[config.mk]
export PLATFORM = ihp-sg13g2
export DESIGN_NAME = pio_loader_flat
export DESIGN_NICKNAME = d
export VERILOG_FILES = /design/src/rtl/pio_loader_if.sv /design/src/rtl/pio_loader.sv /design/src/flat_wrapper.sv
export SDC_FILE = /design/constraint.sdc
export NUM_CORES = 1
export LEC_CHECK = 0
export BUFFER_PORTS_ARGS = -buffer_cell sg13g2_buf_2
export CAP_MARGIN = 30
export CORE_ASPECT_RATIO = 0.6
export CORE_MARGIN = 20
export CORE_UTILIZATION = 50
export CTS_BUF_LIST = sg13g2_buf_2
export CTS_CLUSTER_DIAMETER = 80
export DETAILED_ROUTE_END_ITERATION = 16
export MAX_ROUTING_LAYER = Metal4
export PLACE_DENSITY = 0.75
export SYNTH_ARGS = -nofsm -noshare
export SYNTH_HDL_FRONTEND = slang
export SYNTH_SLANG_ARGS = --single-unit
[constraint.sdc]
create_clock -name clk -period 2.1 [get_ports clk]
set_clock_uncertainty 0.15 [all_clocks]
set_input_delay 0.105 -clock clk [delete_from_list [all_inputs] [get_ports clk]]
set_output_delay 0.105 -clock clk [all_outputs]
set_load 0.1 [all_outputs]
[src/rtl/pio_loader_if.sv]
// Image-memory read port and pio command port of the loader, bundled together.
// The master side (the loader) drives reads and commands; the slave side returns read data.
`timescale 1ns/1ps
interface pio_loader_if #(
    parameter int ADDR_W = 8
);
    logic              mem_rd;
    logic [ADDR_W-1:0] mem_addr;
    logic [31:0]       mem_rdata;
    logic [3:0]        action;
    logic [1:0]        mindex;
    logic [4:0]        index;
    logic [31:0]       din;

    modport master (
        output mem_rd, mem_addr, action, mindex, index, din,
        input  mem_rdata
    );

    modport slave (
        input  mem_rd, mem_addr, action, mindex, index, din,
        output mem_rdata
    );
endinterface

[src/rtl/pio_loader.sv]
// Replays a packed program/config image from synchronous memory as single-cycle
// pio command actions: quiesce, instructions, optional machine config, optional enable.
`timescale 1ns/1ps
module pio_loader #(
    parameter int ADDR_W = 8
) (
    input  logic              clk,
    input  logic              reset,
    input  logic              start,
    input  logic [ADDR_W-1:0] base_addr,
    pio_loader_if.master      bus,
    output logic              busy,
    output logic              done,
    output logic              err
);
    localparam logic [3:0] ACT_NONE  = 4'd0;
    localparam logic [3:0] ACT_INSTR = 4'd1;
    localparam logic [3:0] ACT_PEND  = 4'd2;
    localparam logic [3:0] ACT_GRPS  = 4'd5;
    localparam logic [3:0] ACT_EN    = 4'd6;
    localparam logic [3:0] ACT_DIV   = 4'd7;
    localparam logic [3:0] ACT_SHIFT = 4'd10;

    typedef enum logic [2:0] {
        S_IDLE, S_RD_HDR, S_HDR, S_QUIESCE, S_FETCH, S_ISSUE, S_DONE
    } state_t;

    typedef enum logic [1:0] {DIN_ZERO, DIN_LO16, DIN_FULL} din_sel_t;

    state_t            state_q, state_d;
    logic [ADDR_W-1:0] base_q, base_d;
    logic              err_q, err_d;
    logic [4:0]        offset_q, offset_d;
    logic [5:0]        count_q, count_d;
    logic              cfg_q, cfg_d;
    logic              en_q, en_d;
    logic [1:0]        mindex_q, mindex_d;
    logic [5:0]        k_q, k_d;
    logic              mem_rd_q, mem_rd_d;
    logic [ADDR_W-1:0] mem_addr_q, mem_addr_d;
    logic [3:0]        action_q, action_d;
    logic [4:0]        index_q, index_d;
    din_sel_t          din_sel_q, din_sel_d;
    logic              busy_q, busy_d;
    logic              done_q, done_d;

    logic [4:0] hdr_offset;
    logic [5:0] hdr_count;
    logic [5:0] hdr_sum;
    logic       hdr_bad;
    logic [5:0] total;
    logic [5:0] rel;

    // count <= 32 keeps the 6-bit sum from wrapping, so both tests together are exact.
    assign hdr_offset = bus.mem_rdata[4:0];
    assign hdr_count  = bus.mem_rdata[10:5];
    assign hdr_sum    = {1'b0, hdr_offset} + hdr_count;
    assign hdr_bad    = (hdr_count > 6'd32) || (hdr_sum > 6'd32);
    assign total      = count_q + (cfg_q ? 6'd4 : 6'd0) + {5'd0, en_q};

    always_comb begin
        state_d  = state_q;
        base_d   = base_q;
        err_d    = err_q;
        offset_d = offset_q;
        count_d  = count_q;
        cfg_d    = cfg_q;
        en_d     = en_q;
        mindex_d = mindex_q;
        k_d      = k_q;

        unique case (state_q)
            S_IDLE: begin
                if (start) begin
                    base_d  = base_addr;
                    err_d   = 1'b0;
                    state_d = S_RD_HDR;
                end
            end
            S_RD_HDR: state_d = S_HDR;
            S_HDR: begin
                offset_d = hdr_offset;
                count_d  = hdr_count;
                mindex_d = bus.mem_rdata[12:11];
                cfg_d    = bus.mem_rdata[13];
                en_d     = bus.mem_rdata[14];
                k_d      = '0;
                if (hdr_bad) begin
                    err_d   = 1'b1;
                    state_d = S_DONE;
                end else begin
                    state_d = S_QUIESCE;
                end
            end
            S_QUIESCE: state_d = (total == 6'd0) ? S_DONE : S_FETCH;
            S_FETCH:   state_d = S_ISSUE;
            S_ISSUE: begin
                k_d     = k_q + 6'd1;
                state_d = (k_q + 6'd1 == total) ? S_DONE : S_FETCH;
            end
            S_DONE:  state_d = S_IDLE;
            default: state_d = S_IDLE;
        endcase

        if (state_d == S_IDLE) begin
            mindex_d = '0;
        end

        // Outputs are registered: decode them for the state being entered.
        mem_rd_d   = 1'b0;
        mem_addr_d = '0;
        action_d   = ACT_NONE;
        index_d    = '0;
        din_sel_d  = DIN_ZERO;
        rel        = k_d - count_q;

        unique case (state_d)
            S_RD_HDR: begin
                mem_rd_d   = 1'b1;
                mem_addr_d = base_d;
            end
            S_FETCH: begin
                mem_rd_d   = 1'b1;
                mem_addr_d = base_q + ADDR_W'(k_d) + ADDR_W'(1);
            end
            S_QUIESCE: action_d = ACT_EN;
            S_ISSUE: begin
                if (k_d < count_q) begin
                    action_d  = ACT_INSTR;
                    index_d   = offset_q + k_d[4:0];
                    din_sel_d = DIN_LO16;
                end else begin
                    din_sel_d = DIN_FULL;
                    if (cfg_q && rel < 6'd4) begin
                        unique case (rel[1:0])
                            2'd0:    action_d = ACT_PEND;
                            2'd1:    action_d = ACT_GRPS;
                            2'd2:    action_d = ACT_SHIFT;
                            default: action_d = ACT_DIV;
                        endcase
                    end else begin
                        action_d = ACT_EN;
                    end
                end
            end
            default: ;
        endcase

        busy_d = (state_d != S_IDLE);
        done_d = (state_d == S_DONE);
    end

    always_ff @(posedge clk or negedge reset) begin
        if (!reset) begin
            state_q    <= S_IDLE;
            base_q     <= '0;
            err_q      <= 1'b0;
            offset_q   <= '0;
            count_q    <= '0;
            cfg_q      <= 1'b0;
            en_q       <= 1'b0;
            mindex_q   <= '0;
            k_q        <= '0;
            mem_rd_q   <= 1'b0;
            mem_addr_q <= '0;
            action_q   <= ACT_NONE;
            index_q    <= '0;
            din_sel_q  <= DIN_ZERO;
            busy_q     <= 1'b0;
            done_q     <= 1'b0;
        end else begin
            state_q    <= state_d;
            base_q     <= base_d;
            err_q      <= err_d;
            offset_q   <= offset_d;
            count_q    <= count_d;
            cfg_q      <= cfg_d;
            en_q       <= en_d;
            mindex_q   <= mindex_d;
            k_q        <= k_d;
            mem_rd_q   <= mem_rd_d;
            mem_addr_q <= mem_addr_d;
            action_q   <= action_d;
            index_q    <= index_d;
            din_sel_q  <= din_sel_d;
            busy_q     <= busy_d;
            done_q     <= done_d;
        end
    end

    // Read data only arrives in the ISSUE cycle, so the payload is steered, not registered.
    assign bus.din = (din_sel_q == DIN_FULL) ? bus.mem_rdata :
                     (din_sel_q == DIN_LO16) ? {16'h0, bus.mem_rdata[15:0]} : 32'h0;

    assign bus.mem_rd   = mem_rd_q;
    assign bus.mem_addr = mem_addr_q;
    assign bus.action   = action_q;
    assign bus.mindex   = mindex_q;
    assign bus.index    = index_q;
    assign busy         = busy_q;
    assign done         = done_q;
    assign err          = err_q;
endmodule

[src/flat_wrapper.sv]
// flat-port wrapper written by rule: the top's interface ports become plain ports
module pio_loader_flat 
#(
    parameter int ADDR_W = 8
)
  (clk, reset, start, base_addr, busy, done, err, bus_mem_rd, bus_mem_addr, bus_action, bus_mindex, bus_index, bus_din, bus_mem_rdata);
  pio_loader_if #(.ADDR_W(ADDR_W)) bus_i ();
  input  logic clk;
  input  logic reset;
  input  logic start;
  input  logic [ADDR_W-1:0] base_addr;
  output logic busy;
  output logic done;
  output logic err;
  output wire logic [$bits(bus_i.mem_rd)-1:0] bus_mem_rd;
  output wire logic [$bits(bus_i.mem_addr)-1:0] bus_mem_addr;
  output wire logic [$bits(bus_i.action)-1:0] bus_action;
  output wire logic [$bits(bus_i.mindex)-1:0] bus_mindex;
  output wire logic [$bits(bus_i.index)-1:0] bus_index;
  output wire logic [$bits(bus_i.din)-1:0] bus_din;
  input wire logic [$bits(bus_i.mem_rdata)-1:0] bus_mem_rdata;
  assign bus_mem_rd = bus_i.mem_rd;
  assign bus_mem_addr = bus_i.mem_addr;
  assign bus_action = bus_i.action;
  assign bus_mindex = bus_i.mindex;
  assign bus_index = bus_i.index;
  assign bus_din = bus_i.din;
  assign bus_i.mem_rdata = bus_mem_rdata;
  pio_loader #(.ADDR_W(ADDR_W)) u_core (.clk(clk), .reset(reset), .start(start), .base_addr(base_addr), .bus(bus_i), .busy(busy), .done(done), .err(err));
endmodule
[ihp-sg13g2_excerpts/config.mk]
# Some lines of ihp-sg13g2/config.mk
# The design's config.mk overrides what is set with ?=.
export DONT_USE_CELLS += \
sg13g2_lgcp_1 \
sg13g2_sighold \
sg13g2_slgcp_1 \
sg13g2_dfrbp_2
export CORE_MARGIN ?= 17.5
export PLACE_DENSITY ?= 0.65
export MIN_ROUTING_LAYER    ?= Metal2
export MAX_ROUTING_LAYER    ?= Metal5
[ihp-sg13g2_excerpts/tech.lef]
# Some lines of ihp-sg13g2/lef/sg13g2_tech.lef
LAYER Metal2
  TYPE ROUTING ;
  DIRECTION VERTICAL ;
  PITCH 0.48 ;
  WIDTH 0.20 ;
END Metal2
LAYER Metal3
  TYPE ROUTING ;
  DIRECTION HORIZONTAL ;
  PITCH 0.42 ;
  WIDTH 0.20 ;
END Metal3
LAYER Metal4
  TYPE ROUTING ;
  DIRECTION VERTICAL ;
  PITCH 0.48 ;
  WIDTH 0.20 ;
END Metal4
LAYER Metal5
  TYPE ROUTING ;
  DIRECTION HORIZONTAL ;
  PITCH 0.42 ;
  WIDTH 0.20 ;
END Metal5
# Some lines of ihp-sg13g2/lef/sg13g2_stdcell.lef
SITE CoreSite
  CLASS CORE ;
  SIZE 0.48 BY 3.78 ;
END CoreSite
[ihp-sg13g2_excerpts/setRC.tcl]
# Some lines of ihp-sg13g2/setRC.tcl
# kohm/um and pF/um, for estimates until the routed wires are extracted.
set_layer_rc -layer Metal2 -resistance 2.53519E-03 -capacitance 1.69121E-04
set_layer_rc -layer Metal3 -resistance 1.54329E-03 -capacitance 1.82832E-04
set_layer_rc -layer Metal4 -resistance 6.31424E-04 -capacitance 1.66454E-04
set_layer_rc -layer Metal5 -resistance 6.84051E-04 -capacitance 8.57431E-05
set_wire_rc -signal -resistance 2.07259E-03 -capacitance 1.73072E-04
set_wire_rc -clock -resistance 2.48603E-03 -capacitance 1.44812E-04
[ihp-sg13g2_excerpts/cells.lib]
/* An excerpt, not the whole library; the values are those that the flow read. It holds, for a
   selection of cell families, the type with the most instances after synthesis of run 1. It also
   covers part of the worst setup path after synthesis of run 1. Delay tables are given for some
   arcs of that path. The other tables are samples, cut to their first index points. Everything else
   is left out. */
/* ihp-sg13g2/lib/sg13g2_stdcell_typ_1p20V_25C.lib */
library (sg13g2_stdcell_typ_1p20V_25C) {
  delay_model : table_lookup;
  capacitive_load_unit (1,pf);
  leakage_power_unit : "1pW";
  time_unit : "1ns";
  voltage_unit : "1V";
  nom_temperature : 25;
  nom_voltage : 1.2;
  operating_conditions (sg13g2_stdcell_typ_1p20V_25C) {
    process : 1;
    temperature : 25;
    voltage : 1.2;
  }
  lu_table_template (TIMING_DELAY_7x7ds1) {
    variable_1 : input_net_transition;
    variable_2 : total_output_net_capacitance;
  }
  power_lut_template (passive_POWER_7x1ds1) {
    variable_1 : input_transition_time;
  }
  cell (sg13g2_and2_1) {
    area : 9.072;
    cell_leakage_power : 137.61;
    pin (X) {
      direction : "output";
      function : "(A*B)";
    }
    pin (A) {
      direction : "input";
      capacitance : 0.00254256;
    }
    pin (B) {
      direction : "input";
      capacitance : 0.00253612;
    }
  }
  cell (sg13g2_buf_2) {
    area : 9.072;
    pin (X) {
      direction : "output";
      function : "A";
      timing () {
        related_pin : "A";
        timing_sense : positive_unate;
        timing_type : combinational;
        cell_fall (TIMING_DELAY_7x7ds1) {
          index_1 ("0.0186, 0.0966, 0.174, 0.3294, 0.6408, 1.263, 2.5074");
          index_2 ("0.001, 0.0468, 0.078, 0.1296, 0.216, 0.36, 0.6");
          values ( \
            "0.0610477, 0.122568, 0.157706, 0.215185, 0.311077, 0.470558, 0.736255", \
            "0.0973287, 0.160149, 0.195372, 0.252816, 0.348678, 0.508213, 0.773823", \
            "0.121182, 0.185907, 0.221283, 0.278717, 0.374545, 0.533945, 0.799671", \
            "0.154834, 0.224317, 0.259635, 0.317004, 0.4127, 0.572011, 0.837483", \
            "0.200369, 0.278554, 0.314848, 0.371552, 0.466412, 0.625818, 0.890958", \
            "0.25536, 0.348347, 0.386094, 0.442896, 0.537948, 0.696205, 0.961124", \
            "0.323575, 0.436744, 0.478766, 0.539276, 0.635419, 0.794093, 1.05872" \
          );
        }
      }
    }
    pin (A) {
      direction : "input";
      capacitance : 0.00261926;
    }
  }
  cell (sg13g2_dfrbpq_1) {
    area : 48.9888;
    cell_leakage_power : 510.516;
    pin (Q) {
      direction : "output";
      function : "IQ";
    }
    pin (CLK) {
      direction : "input";
      capacitance : 0.00276968;
      internal_power () {
        rise_power (passive_POWER_7x1ds1) {
          index_1 ("0.0186, 0.0966");
          values ( \
            "0.0110468, 0.0106605" \
          );
        }
      }
    }
    pin (D) {
      direction : "input";
      capacitance : 0.00141962;
    }
    pin (RESET_B) {
      direction : "input";
      capacitance : 0.00508666;
    }
    ff (IQ,IQN) {
      clear : "RESET_B'";
      clocked_on : "CLK";
      next_state : "D";
    }
  }
  cell (sg13g2_nand2_1) {
    area : 7.2576;
    cell_leakage_power : 81.2456;
    pin (Y) {
      direction : "output";
      function : "!(A*B)";
    }
    pin (A) {
      direction : "input";
      capacitance : 0.00288593;
    }
    pin (B) {
      direction : "input";
      capacitance : 0.00297812;
    }
  }
  cell (sg13g2_nor2b_1) {
    area : 9.072;
    pin (Y) {
      direction : "output";
      function : "!(A+!B_N)";
      timing () {
        related_pin : "A";
        timing_sense : negative_unate;
        timing_type : combinational;
        cell_rise (TIMING_DELAY_7x7ds1) {
          index_1 ("0.0186, 0.0966, 0.174, 0.3294, 0.6408, 1.263, 2.5074");
          index_2 ("0.001, 0.0234, 0.039, 0.0648, 0.108, 0.18, 0.3");
          values ( \
            "0.035322, 0.168088, 0.258256, 0.406608, 0.655046, 1.06863, 1.75833", \
            "0.0582541, 0.20336, 0.293643, 0.442558, 0.691437, 1.1055, 1.79641", \
            "0.0706163, 0.236802, 0.328509, 0.477004, 0.725775, 1.13966, 1.83025", \
            "0.0874777, 0.29499, 0.396034, 0.549591, 0.798989, 1.21307, 1.90281", \
            "0.110197, 0.382883, 0.507566, 0.682776, 0.945476, 1.363, 2.05223", \
            "0.139934, 0.503086, 0.664438, 0.88547, 1.19399, 1.64713, 2.34657", \
            "0.178388, 0.659803, 0.878622, 1.17002, 1.56731, 2.11396, 2.89765" \
          );
        }
      }
    }
    pin (A) {
      direction : "input";
      capacitance : 0.00292348;
    }
    pin (B_N) {
      direction : "input";
      capacitance : 0.00226593;
    }
  }
  cell (sg13g2_o21ai_1) {
    area : 9.072;
    cell_leakage_power : 126.64;
    pin (Y) {
      direction : "output";
      function : "!((A1+A2)*B1)";
    }
    pin (A1) {
      direction : "input";
      capacitance : 0.00337155;
    }
    pin (A2) {
      direction : "input";
      capacitance : 0.0033406;
    }
    pin (B1) {
      direction : "input";
      capacitance : 0.00320963;
    }
  }
  cell (sg13g2_xnor2_1) {
    area : 14.5152;
    cell_leakage_power : 194.767;
    pin (Y) {
      direction : "output";
      function : "!(A^B)";
    }
    pin (A) {
      direction : "input";
      capacitance : 0.00562179;
    }
    pin (B) {
      direction : "input";
      capacitance : 0.00508831;
    }
  }
}
### The excerpt's cells in the synthesized netlist of run 1

Cells by type
* dfrbpq_1: number 55, area of all instances 2694.4 µm²
* o21ai_1: number 49, area of all instances 444.5 µm²
* nand2_1: number 46, area of all instances 333.8 µm²
* and2_1: number 42, area of all instances 381.0 µm²
* xnor2_1: number 35, area of all instances 508.0 µm²
* buf_2: number 11, area of all instances 99.8 µm²
* nor2b_1: number 7, area of all instances 63.5 µm²
* types not in the excerpt (29): number 231, area of all instances 2422.1 µm²
* total: number 476, area of all instances 6947.2 µm²

### Slew, load and delay along the worst setup path after synthesis of run 1

OpenSTA, ideal clock, no wires.

* path type: register to register
* launch clock arrival: 0.0000 ns

Arcs
* dfrbpq_1: pins CLK->Q, edge in and out rise->fall, input slew 0.0000 ns, load 0.0084 pF, cell delay 0.1635 ns
* buf_8: pins A->X, edge in and out fall->fall, input slew 0.0358 ns, load 0.0278 pF, cell delay 0.0807 ns
* nor2b_1: pins A->Y, edge in and out fall->rise, input slew 0.0265 ns, load 0.0027 pF, cell delay 0.0476 ns
* buf_2: pins A->X, edge in and out rise->rise, input slew 0.0426 ns, load 0.0252 pF, cell delay 0.1049 ns
* a21o_1: pins A2->X, edge in and out rise->rise, input slew 0.0627 ns, load 0.0055 pF, cell delay 0.1176 ns
* nand3_1: pins A->Y, edge in and out rise->fall, input slew 0.0397 ns, load 0.0026 pF, cell delay 0.0606 ns
* buf_2: pins A->X, edge in and out fall->fall, input slew 0.0501 ns, load 0.0254 pF, cell delay 0.1088 ns
* inv_4: pins A->Y, edge in and out fall->rise, input slew 0.0518 ns, load 0.0262 pF, cell delay 0.0445 ns
* a21oi_1: pins A2->Y, edge in and out rise->fall, input slew 0.0395 ns, load 0.0112 pF, cell delay 0.0954 ns
* a221oi_1: pins B1->Y, edge in and out fall->rise, input slew 0.0937 ns, load 0.0028 pF, cell delay 0.1380 ns
* a21o_1: pins A2->X, edge in and out rise->rise, input slew 0.1072 ns, load 0.0135 pF, cell delay 0.1609 ns
* mux2_2: pins S->X, edge in and out rise->fall, input slew 0.0692 ns, load 0.0087 pF, cell delay 0.1948 ns
* a221oi_1: pins A2->Y, edge in and out fall->rise, input slew 0.0455 ns, load 0.0061 pF, cell delay 0.1745 ns
* and3_1: pins B->X, edge in and out rise->rise, input slew 0.1460 ns, load 0.0014 pF, cell delay 0.1457 ns

* arrival: 1.6374 ns
* data required time: 1.8316 ns
* path slack: 0.1942 ns

==> flow_metrics.py, run 1 <==
metrics = {
    "run_status": {
        "run_status": "finished, final reports clean",
    },
    "critical_path": {
        "reg2reg_from": "u_core.state_q[2]$_DFF_PN0_",
        "critPathKind": "flop to flop",
        "worst-r2r-setup-slack_ns": 0.01,
        "cp.required_ns": 2.12,
        "reg2regPathDepth": 13,
        "cp-endpoint": "u_core.bus.action[2]$_DFF_PN0_",
        "cp_max_fo": 5,
        "worstPathArrival_ns": 2.10,
        "crit_start": "u_core.state_q[2]$_DFF_PN0_",
        "reg2reg_to": "u_core.bus.action[2]$_DFF_PN0_",
        "cp-end-kind": "flop",
        "start_kind": "flop",
    },
    "layout": {
        "antenna-diode-count": 0,
        "final_cells": 642,
        "nNetsFinal": 686,
        "design_area_um2": 8570,
        "final_util_pct": 65.0,
        "layout-drive-gt1-share_pct": 20.7,
        "area_growth_pct": 23.3,
    },
    "cts": {
        "ctsLongestPathBuffers": 2,
        "clkSlewWorstSetupHoldPaths_ns": 0.08,
        "cts.sinks": 55,
        "cts_buffers": 9,
        "tritoncts": "built",
        "cts_root_buf": "buf_2",
        "h-tree-depth": 3,
        "clock_latency_ns": 0.29,
    },
    "min_path": {
        "holdPathStages": 2,
        "hold_path.class": "flop to flop",
    },
    "drt": {
        "dr_wl_metal4_um": 456,
        "drc_errors": 0,
        "ant_nets": 0,
        "via_per_inst": 6.08,
        "wl_metal3_um": 8770,
        "drt-pass1-iter-count": 4,
        "wl_per_cell_um": 26.5,
        "routed_wl_um": 17000,
        "dr.first_iter.drc_count": 241,
        "routed-via-count": 3901,
        "wirelength_metal2_um": 7790,
    },
    "sta": {
        "slew_headroom_pct": 88.1,
        "slew_violations": 0,
        "min_period_ns": 2.09,
        "clock.fmax_mhz": 479,
        "tns_ns": 0,
        "worst_pin_slew_ns": 0.298,
        "rsz0062_at_grt": "yes",
        "fin_crit_sh_pct": 99.4,
        "setup_violations": 0,
        "drv_fanout": 0,
        "final-hold-violation-count": 0,
    },
    "synth": {
        "synth_mux_area_share_pct": 4.47,
        "synth_cell_types": 36,
        "syn_inst": 476,
        "yosys.area_share.simple_pct": 25.8,
        "yosysTopAreaCell": "dfrbpq_1",
        "synth_top_area_share_pct": 38.8,
        "synth_xor_area_share_pct": 8.57,
        "synth_area_um2": 6950,
        "synth_top_cells_by_area": "dfrbpq_1, xnor2_1, o21ai_1, and2_1, nand2_1",
        "synth_compound_area_share_pct": 14.6,
        "synth-seq-cells": 55,
        "synth_comb_area_leader": "simple AND/OR/NAND/NOR gates",
        "synth_nets": 519,
        "syn_area_per_cell_um2": 14.6,
        "yosysWarnings": 1,
        "ys_seq_area_share_pct": 38.8,
    },
    "power": {
        "power_leakage_nw": 342,
        "seqPwrFrac_pct": 41.5,
        "p_int_mw": 2.98,
        "p_sw_share_pct": 43.1,
        "p_per_area_nw_per_um2": 611,
        "p_sw_mw": 2.26,
        "ir_worst_vdd_v": 0.0103,
        "p_clk_share_pct": 5.9,
        "power_frac_comb_pct": 52.6,
    },
    "die": {
        "dieArea_um2": 25200,
        "row_count": 23,
        "die_w_um": 192,
        "well_tap_count": 0,
        "die_y_um": 131,
        "coreArea_um2": 13200,
        "start_util_pct": 52.7,
        "num_io_pins": 98,
    },
    "place": {
        "dpl.hpwl_um": 13400,
        "io_buffers": 97,
        "dp.cells": 594,
        "dpl_cell_area_um2": 7910,
        "place.gp.congestion": 0.770,
    },
    "global_route": {
        "gr-total-overflow": 0,
        "grt_usage_pct": 12.2,
        "antenna_found_initial": 0,
        "grt_pass1_vias": 3967,
        "grt_max_degree": 9,
        "grt_pass1_wl_um": 25700,
    },
    "run": {
        "maxCapViolations": 0,
    },
}
## power groups by stage
| stage | sequential [mW] | combinational, mW | clock, mW |
|---|---|---|---|
| CTS | 2.16 | 2.65 | 0.318 |
| global placement | 2.18 | 2.56 | 0 |
| finish | 2.17 | 2.76 | 0.307 |
| global route | 2.19 | 2.94 | 0.351 |
| detailed placement | 2.19 | 2.60 | 0 |
| floorplan | 2.62 | 1.58 | 0 |
## layout make-up
class                           instances  area [µm²]
Multi-Input combinational cell        355        3740
Inverter                               29         165
Clock inverter                          1        5.44
Fill cell                             678        4620
Timing Repair Buffer                  193        1870
Clock buffer                            9        81.6
Sequential cell                        55        2700
## cells in the mapped netlist
master / n
and2_1: 42
nand3_1: 10
buf_4: 2
buf_2: 11
or2_1: 6
nand4_1: 7
or3_1: 7
a21oi_1: 26
nand2_1: 46
a21oi_2: 1
xnor2_1: 35
inv_4: 1
buf_8: 2
a22oi_1: 4
a21o_1: 8
o21ai_1: 49
nor3_1: 10
nand3b_1: 8
nor3_2: 1
nor2_1: 26
nor4_1: 5
nor2_2: 1
inv_1: 27
nand2b_1: 10
dfrbpq_1: 55
and4_1: 2
buf_16: 1
a221oi_1: 12
mux2_2: 1
nor2b_1: 7
and3_1: 4
xor2_1: 6
inv_2: 1
buf_1: 21
mux2_1: 16
or4_1: 5
## cell usage in the layout, fill, tap and decap left out, drive strengths merged
cell and count:
xor2 6, or2 6, nor2b 7, or3 7, dfrbpq 55, and4 2
buf 177, inv 30, and3 4, nand2 46, nor3 11, o21ai 49
nor4 5, a221oi 12, and2 42, a21oi 27, nand2b 10, nand4 7
mux2 17, a21o 8, xnor2 35, nor2 27, dlygate4sd3 25, or4 5
nand3 10, nand3b 8, a22oi 4
## flip-flops by register name, summed over array words and instances, names as in the netlist, 2 cells and up
name                 cells
u_core.base_q            8
u_core.bus.action        4
u_core.bus.index         5
u_core.bus.mem_addr      8
u_core.bus.mindex        2
u_core.count_q           6
u_core.din_sel_q         2
u_core.k_q               6
u_core.offset_q          5
u_core.state_q           3
## per-layer routing
| layer | vias to the layer above | share of wire [%] | track usage, % |
|---|---|---|---|
| Metal3 | 115 | 52 | 17.0 |
| Metal1 | 1978 | - | - |
| Metal4 | 0 | 2.7 | 0.0353 |
| Metal5 | - | 0 | - |
| Metal2 | 1808 | 46 | 18.4 |
## critical path, cell delays in order (launching register included)
cell and delay, ns:
dfrbpq_2 0.23, nor2b_2 0.15, buf_8 0.11, mux2_1 0.17
o21ai_1 0.15, buf_1 0.11, buf_1 0.08, o21ai_1 0.08
and3_1 0.13, nor4_2 0.16, o21ai_1 0.13, a221oi_1 0.14
buf_1 0.12, o21ai_1 0.07
## stage by stage
step / hold slack (ns) / worst slack (ns) / total power [mW]
after floorplan: 0.0506 / 0.194 / 4.20
after global placement: 0.131 / 0.0607 / 4.75
after detailed placement: 0.131 / -0.00278 / 4.79
after CTS: 0.166 / 0.0102 / 5.13
after global routing: 0.178 / -0.0892 / 5.48
final: 0.164 / 0.0124 / 5.24
## cells by family (layout without fill, tap and decap cells)
family / count (synthesis) / count (layout)
multiplexers: 17 / 17
buffers and inverters: 66 / 232
AND/OR/NAND/NOR: 197 / 197
AO/OA/AOI/OAI: 100 / 100
XOR/XNOR: 41 / 41
flip-flops: 55 / 55
## timing repair
item | in CTS | in global routing
gates resized for setup | 2 | 12
setup endpoints to repair | 5 | 14
pin swaps | 1 | 12
hold buffers | 25 | 0
setup buffers | 1 | 12
hold endpoints to repair | 37 | 0
## how the worst min path moves through the flow
stage	startpoint	end	slack, ns
2_1_floorplan	reset	u_core.base_q[0]$_DFF_PN0_	0.05
3_3_place_gp	bus_mem_rdata[13]	u_core.cfg_q$_DFFE_PN0P_	0.13
3_5_place_dp	bus_mem_rdata[13]	u_core.cfg_q$_DFFE_PN0P_	0.13
4_1_cts	u_core.err$_DFFE_PN0P_	u_core.err$_DFFE_PN0P_	0.17
5_1_grt	base_addr[7]	u_core.base_q[7]$_DFF_PN0_	0.18
6_report	u_core.err$_DFFE_PN0P_	u_core.err$_DFFE_PN0P_	0.16
(Power assumes the default switching activity.)
==> run 2, diff against run 1 <==
- PLACE_DENSITY: 0.75 -> 0.78
- clock period: 2.1 -> 1.88 ns (I/O delays scaled with it)
==> run 2 against run 1 <==
- the flow now finishes with violations (negative setup slack)
- core utilization is 5.0 points higher
- maximum frequency is 2.0% lower
- power is 16% higher
- non-clock buffer count is 81 higher
- die area stayed put
- largest power group unchanged
- combinational power is 21% higher
- final area is 7.8% higher
- routed wire length is 10% higher
- largest cell class unchanged
==> flow_metrics.py, run 2 (synthesis gave the netlist of run 1 again) <==
metrics = {
    "drt": {
        "via_per_inst": 5.90,
        "dr_wl_metal4_um": 843,
        "drc_errors": 0,
        "wirelength_metal2_um": 8410,
        "routed.top_layer": "Metal4",
        "wl_metal3_um": 9460,
        "ant_nets": 0,
        "dr.first_iter.drc_count": 255,
        "wl_per_cell_um": 25.9,
        "routed-via-count": 4267,
        "routed_wl_um": 18700,
        "drt-pass1-iter-count": 5,
    },
    "min_path": {
        "hp-start": "u_core.err$_DFFE_PN0P_",
        "min_to": "u_core.err$_DFFE_PN0P_",
        "hold_path.class": "flop to flop",
        "holdPathStages": 2,
    },
    "layout": {
        "final_cells": 723,
        "final_common_cell": "buf_1",
        "area_growth_pct": 32.9,
        "multi_input_area_um2": 3780,
        "fillCellCount": 645,
        "final_util_pct": 70.0,
        "register_area_um2": 2710,
        "final_cell_mix": "buf_1, buf_2, o21ai_1, dfrbpq_1, nand2_1",
        "nNetsFinal": 767,
        "layout-drive-gt1-share_pct": 21.6,
        "antenna-diode-count": 0,
    },
    "global_route": {
        "grt_pass1_vias": 4268,
        "antenna_found_initial": 0,
        "grt_usage_pct": 13.5,
        "grt_max_degree": 9,
        "gr-total-overflow": 0,
        "grt_pass1_wl_um": 28100,
    },
    "critical_path": {
        "reg2reg_to": "u_core.bus.action[2]$_DFF_PN0_",
        "cp.required_ns": 1.89,
        "start_kind": "flop",
        "reg2reg_from": "u_core.state_q[1]$_DFF_PN0_",
        "worstPathArrival_ns": 2.14,
        "reg2regPathDepth": 13,
        "cp_max_fo": 4,
        "worst-r2r-setup-slack_ns": -0.25,
        "cp-end-kind": "flop",
        "critPathKind": "flop to flop",
    },
    "place": {
        "dpl.hpwl_um": 14600,
        "dp.cells": 665,
        "place.gp.congestion": 0.786,
        "io_buffers": 97,
    },
    "run": {
        "maxCapViolations": 0,
    },
    "sta": {
        "slew_violations": 0,
        "fin_crit_sh_pct": 113,
        "rsz0062_at_grt": "yes",
        "tns_ns": -2.17,
        "setup_violations": 20,
        "drv_fanout": 0,
        "worst_pin_slew_ns": 0.249,
        "slew_headroom_pct": 90.1,
        "fin_ws_ns": -0.250,
        "clock.fmax_mhz": 470,
        "min_period_ns": 2.13,
        "final-hold-violation-count": 0,
    },
    "run_status": {
        "run_status": "finished, violations left",
        "violations": "negative setup slack",
    },
    "power": {
        "ir_worst_vdd_v": 0.0183,
        "p_per_area_nw_per_um2": 660,
        "finalPower_mw": 6.10,
        "power_leakage_nw": 308,
    },
    "cts": {
        "cts_root_buf": "buf_2",
        "cts_buffers": 9,
        "h-tree-depth": 3,
        "ctsLongestPathBuffers": 2,
        "cts.sinks": 55,
        "clkSlewWorstSetupHoldPaths_ns": 0.09,
        "clock_latency_ns": 0.29,
        "tritoncts": "built",
    },
    "die": {
        "start_util_pct": 52.7,
        "coreArea_um2": 13200,
        "well_tap_count": 0,
        "die_y_um": 131,
        "num_io_pins": 98,
        "die_w_um": 192,
        "row_count": 23,
        "dieArea_um2": 25200,
    },
}
-- run 2: where the power goes --
part           switching, mW  internal (mW)  total [mW]
sequential             0.217           2.19        2.41
clock                  0.237         0.0968       0.334
combinational           2.16           1.19        3.35
total                   2.62           3.48        6.10
-- run 2: how the worst max path moves through the flow --
stage                                 from                               end  slack, ns  cells after the start
5_1_grt        u_core.state_q[2]$_DFF_PN0_    u_core.bus.action[2]$_DFF_PN0_      -0.34                     12
4_1_cts        u_core.state_q[2]$_DFF_PN0_  u_core.bus.mem_addr[7]$_DFF_PN0_      -0.14                     13
6_report       u_core.state_q[1]$_DFF_PN0_    u_core.bus.action[2]$_DFF_PN0_      -0.25                     13
3_3_place_gp   u_core.state_q[2]$_DFF_PN0_    u_core.bus.action[2]$_DFF_PN0_       -0.1                     15
2_1_floorplan      u_core.k_q[0]$_DFF_PN0_  u_core.bus.mem_addr[7]$_DFF_PN0_       0.01                     11
3_5_place_dp   u_core.state_q[2]$_DFF_PN0_    u_core.bus.action[2]$_DFF_PN0_      -0.19                     14
-- run 2: through the flow --
step                hold slack (ns)  setup slack (ns)  area (µm²)
floorplan                    0.0396            0.0142        6960
global placement              0.120           -0.0992        8440
detailed placement            0.123            -0.186        8440
CTS                           0.163            -0.137        9090
global route                  0.153            -0.339        9230
finish                        0.167            -0.250        9230
-- run 2: timing repair --
item | in CTS | in global routing
gates resized for setup | 15 | 17
setup buffers | 12 | 11
pin swaps | 15 | 14
endpoints found under the hold margin | 39 | 0
endpoints found under the setup margin | 20 | 20
hold buffers | 25 | 0
-- run 2: layer usage --
layer   up-vias  global-route usage (%)
Metal4        0                   0.159
Metal3      178                    17.9
Metal2     1944                    21.1
Metal5        -                       -
Metal1     2145                       -
-- run 2: critical path, stage by stage (launching register included) --
cell	delay (ns)
dfrbpq_2	0.22
buf_2	0.08
nand3b_1	0.15
buf_1	0.11
buf_2	0.08
nor3_2	0.14
nor3_2	0.06
a21oi_2	0.08
xnor2_1	0.14
nand3b_1	0.19
mux2_2	0.18
a221oi_1	0.21
buf_1	0.12
o21ai_1	0.08
-- run 2: layout make-up --
type                       count  area share, %
multi-input combinational    355           40.9
inverter                      29           1.81
timing repair buffer         274           27.0
clock inverter                 1         0.0590
clock buffer                   9          0.885
sequential                    55           29.3
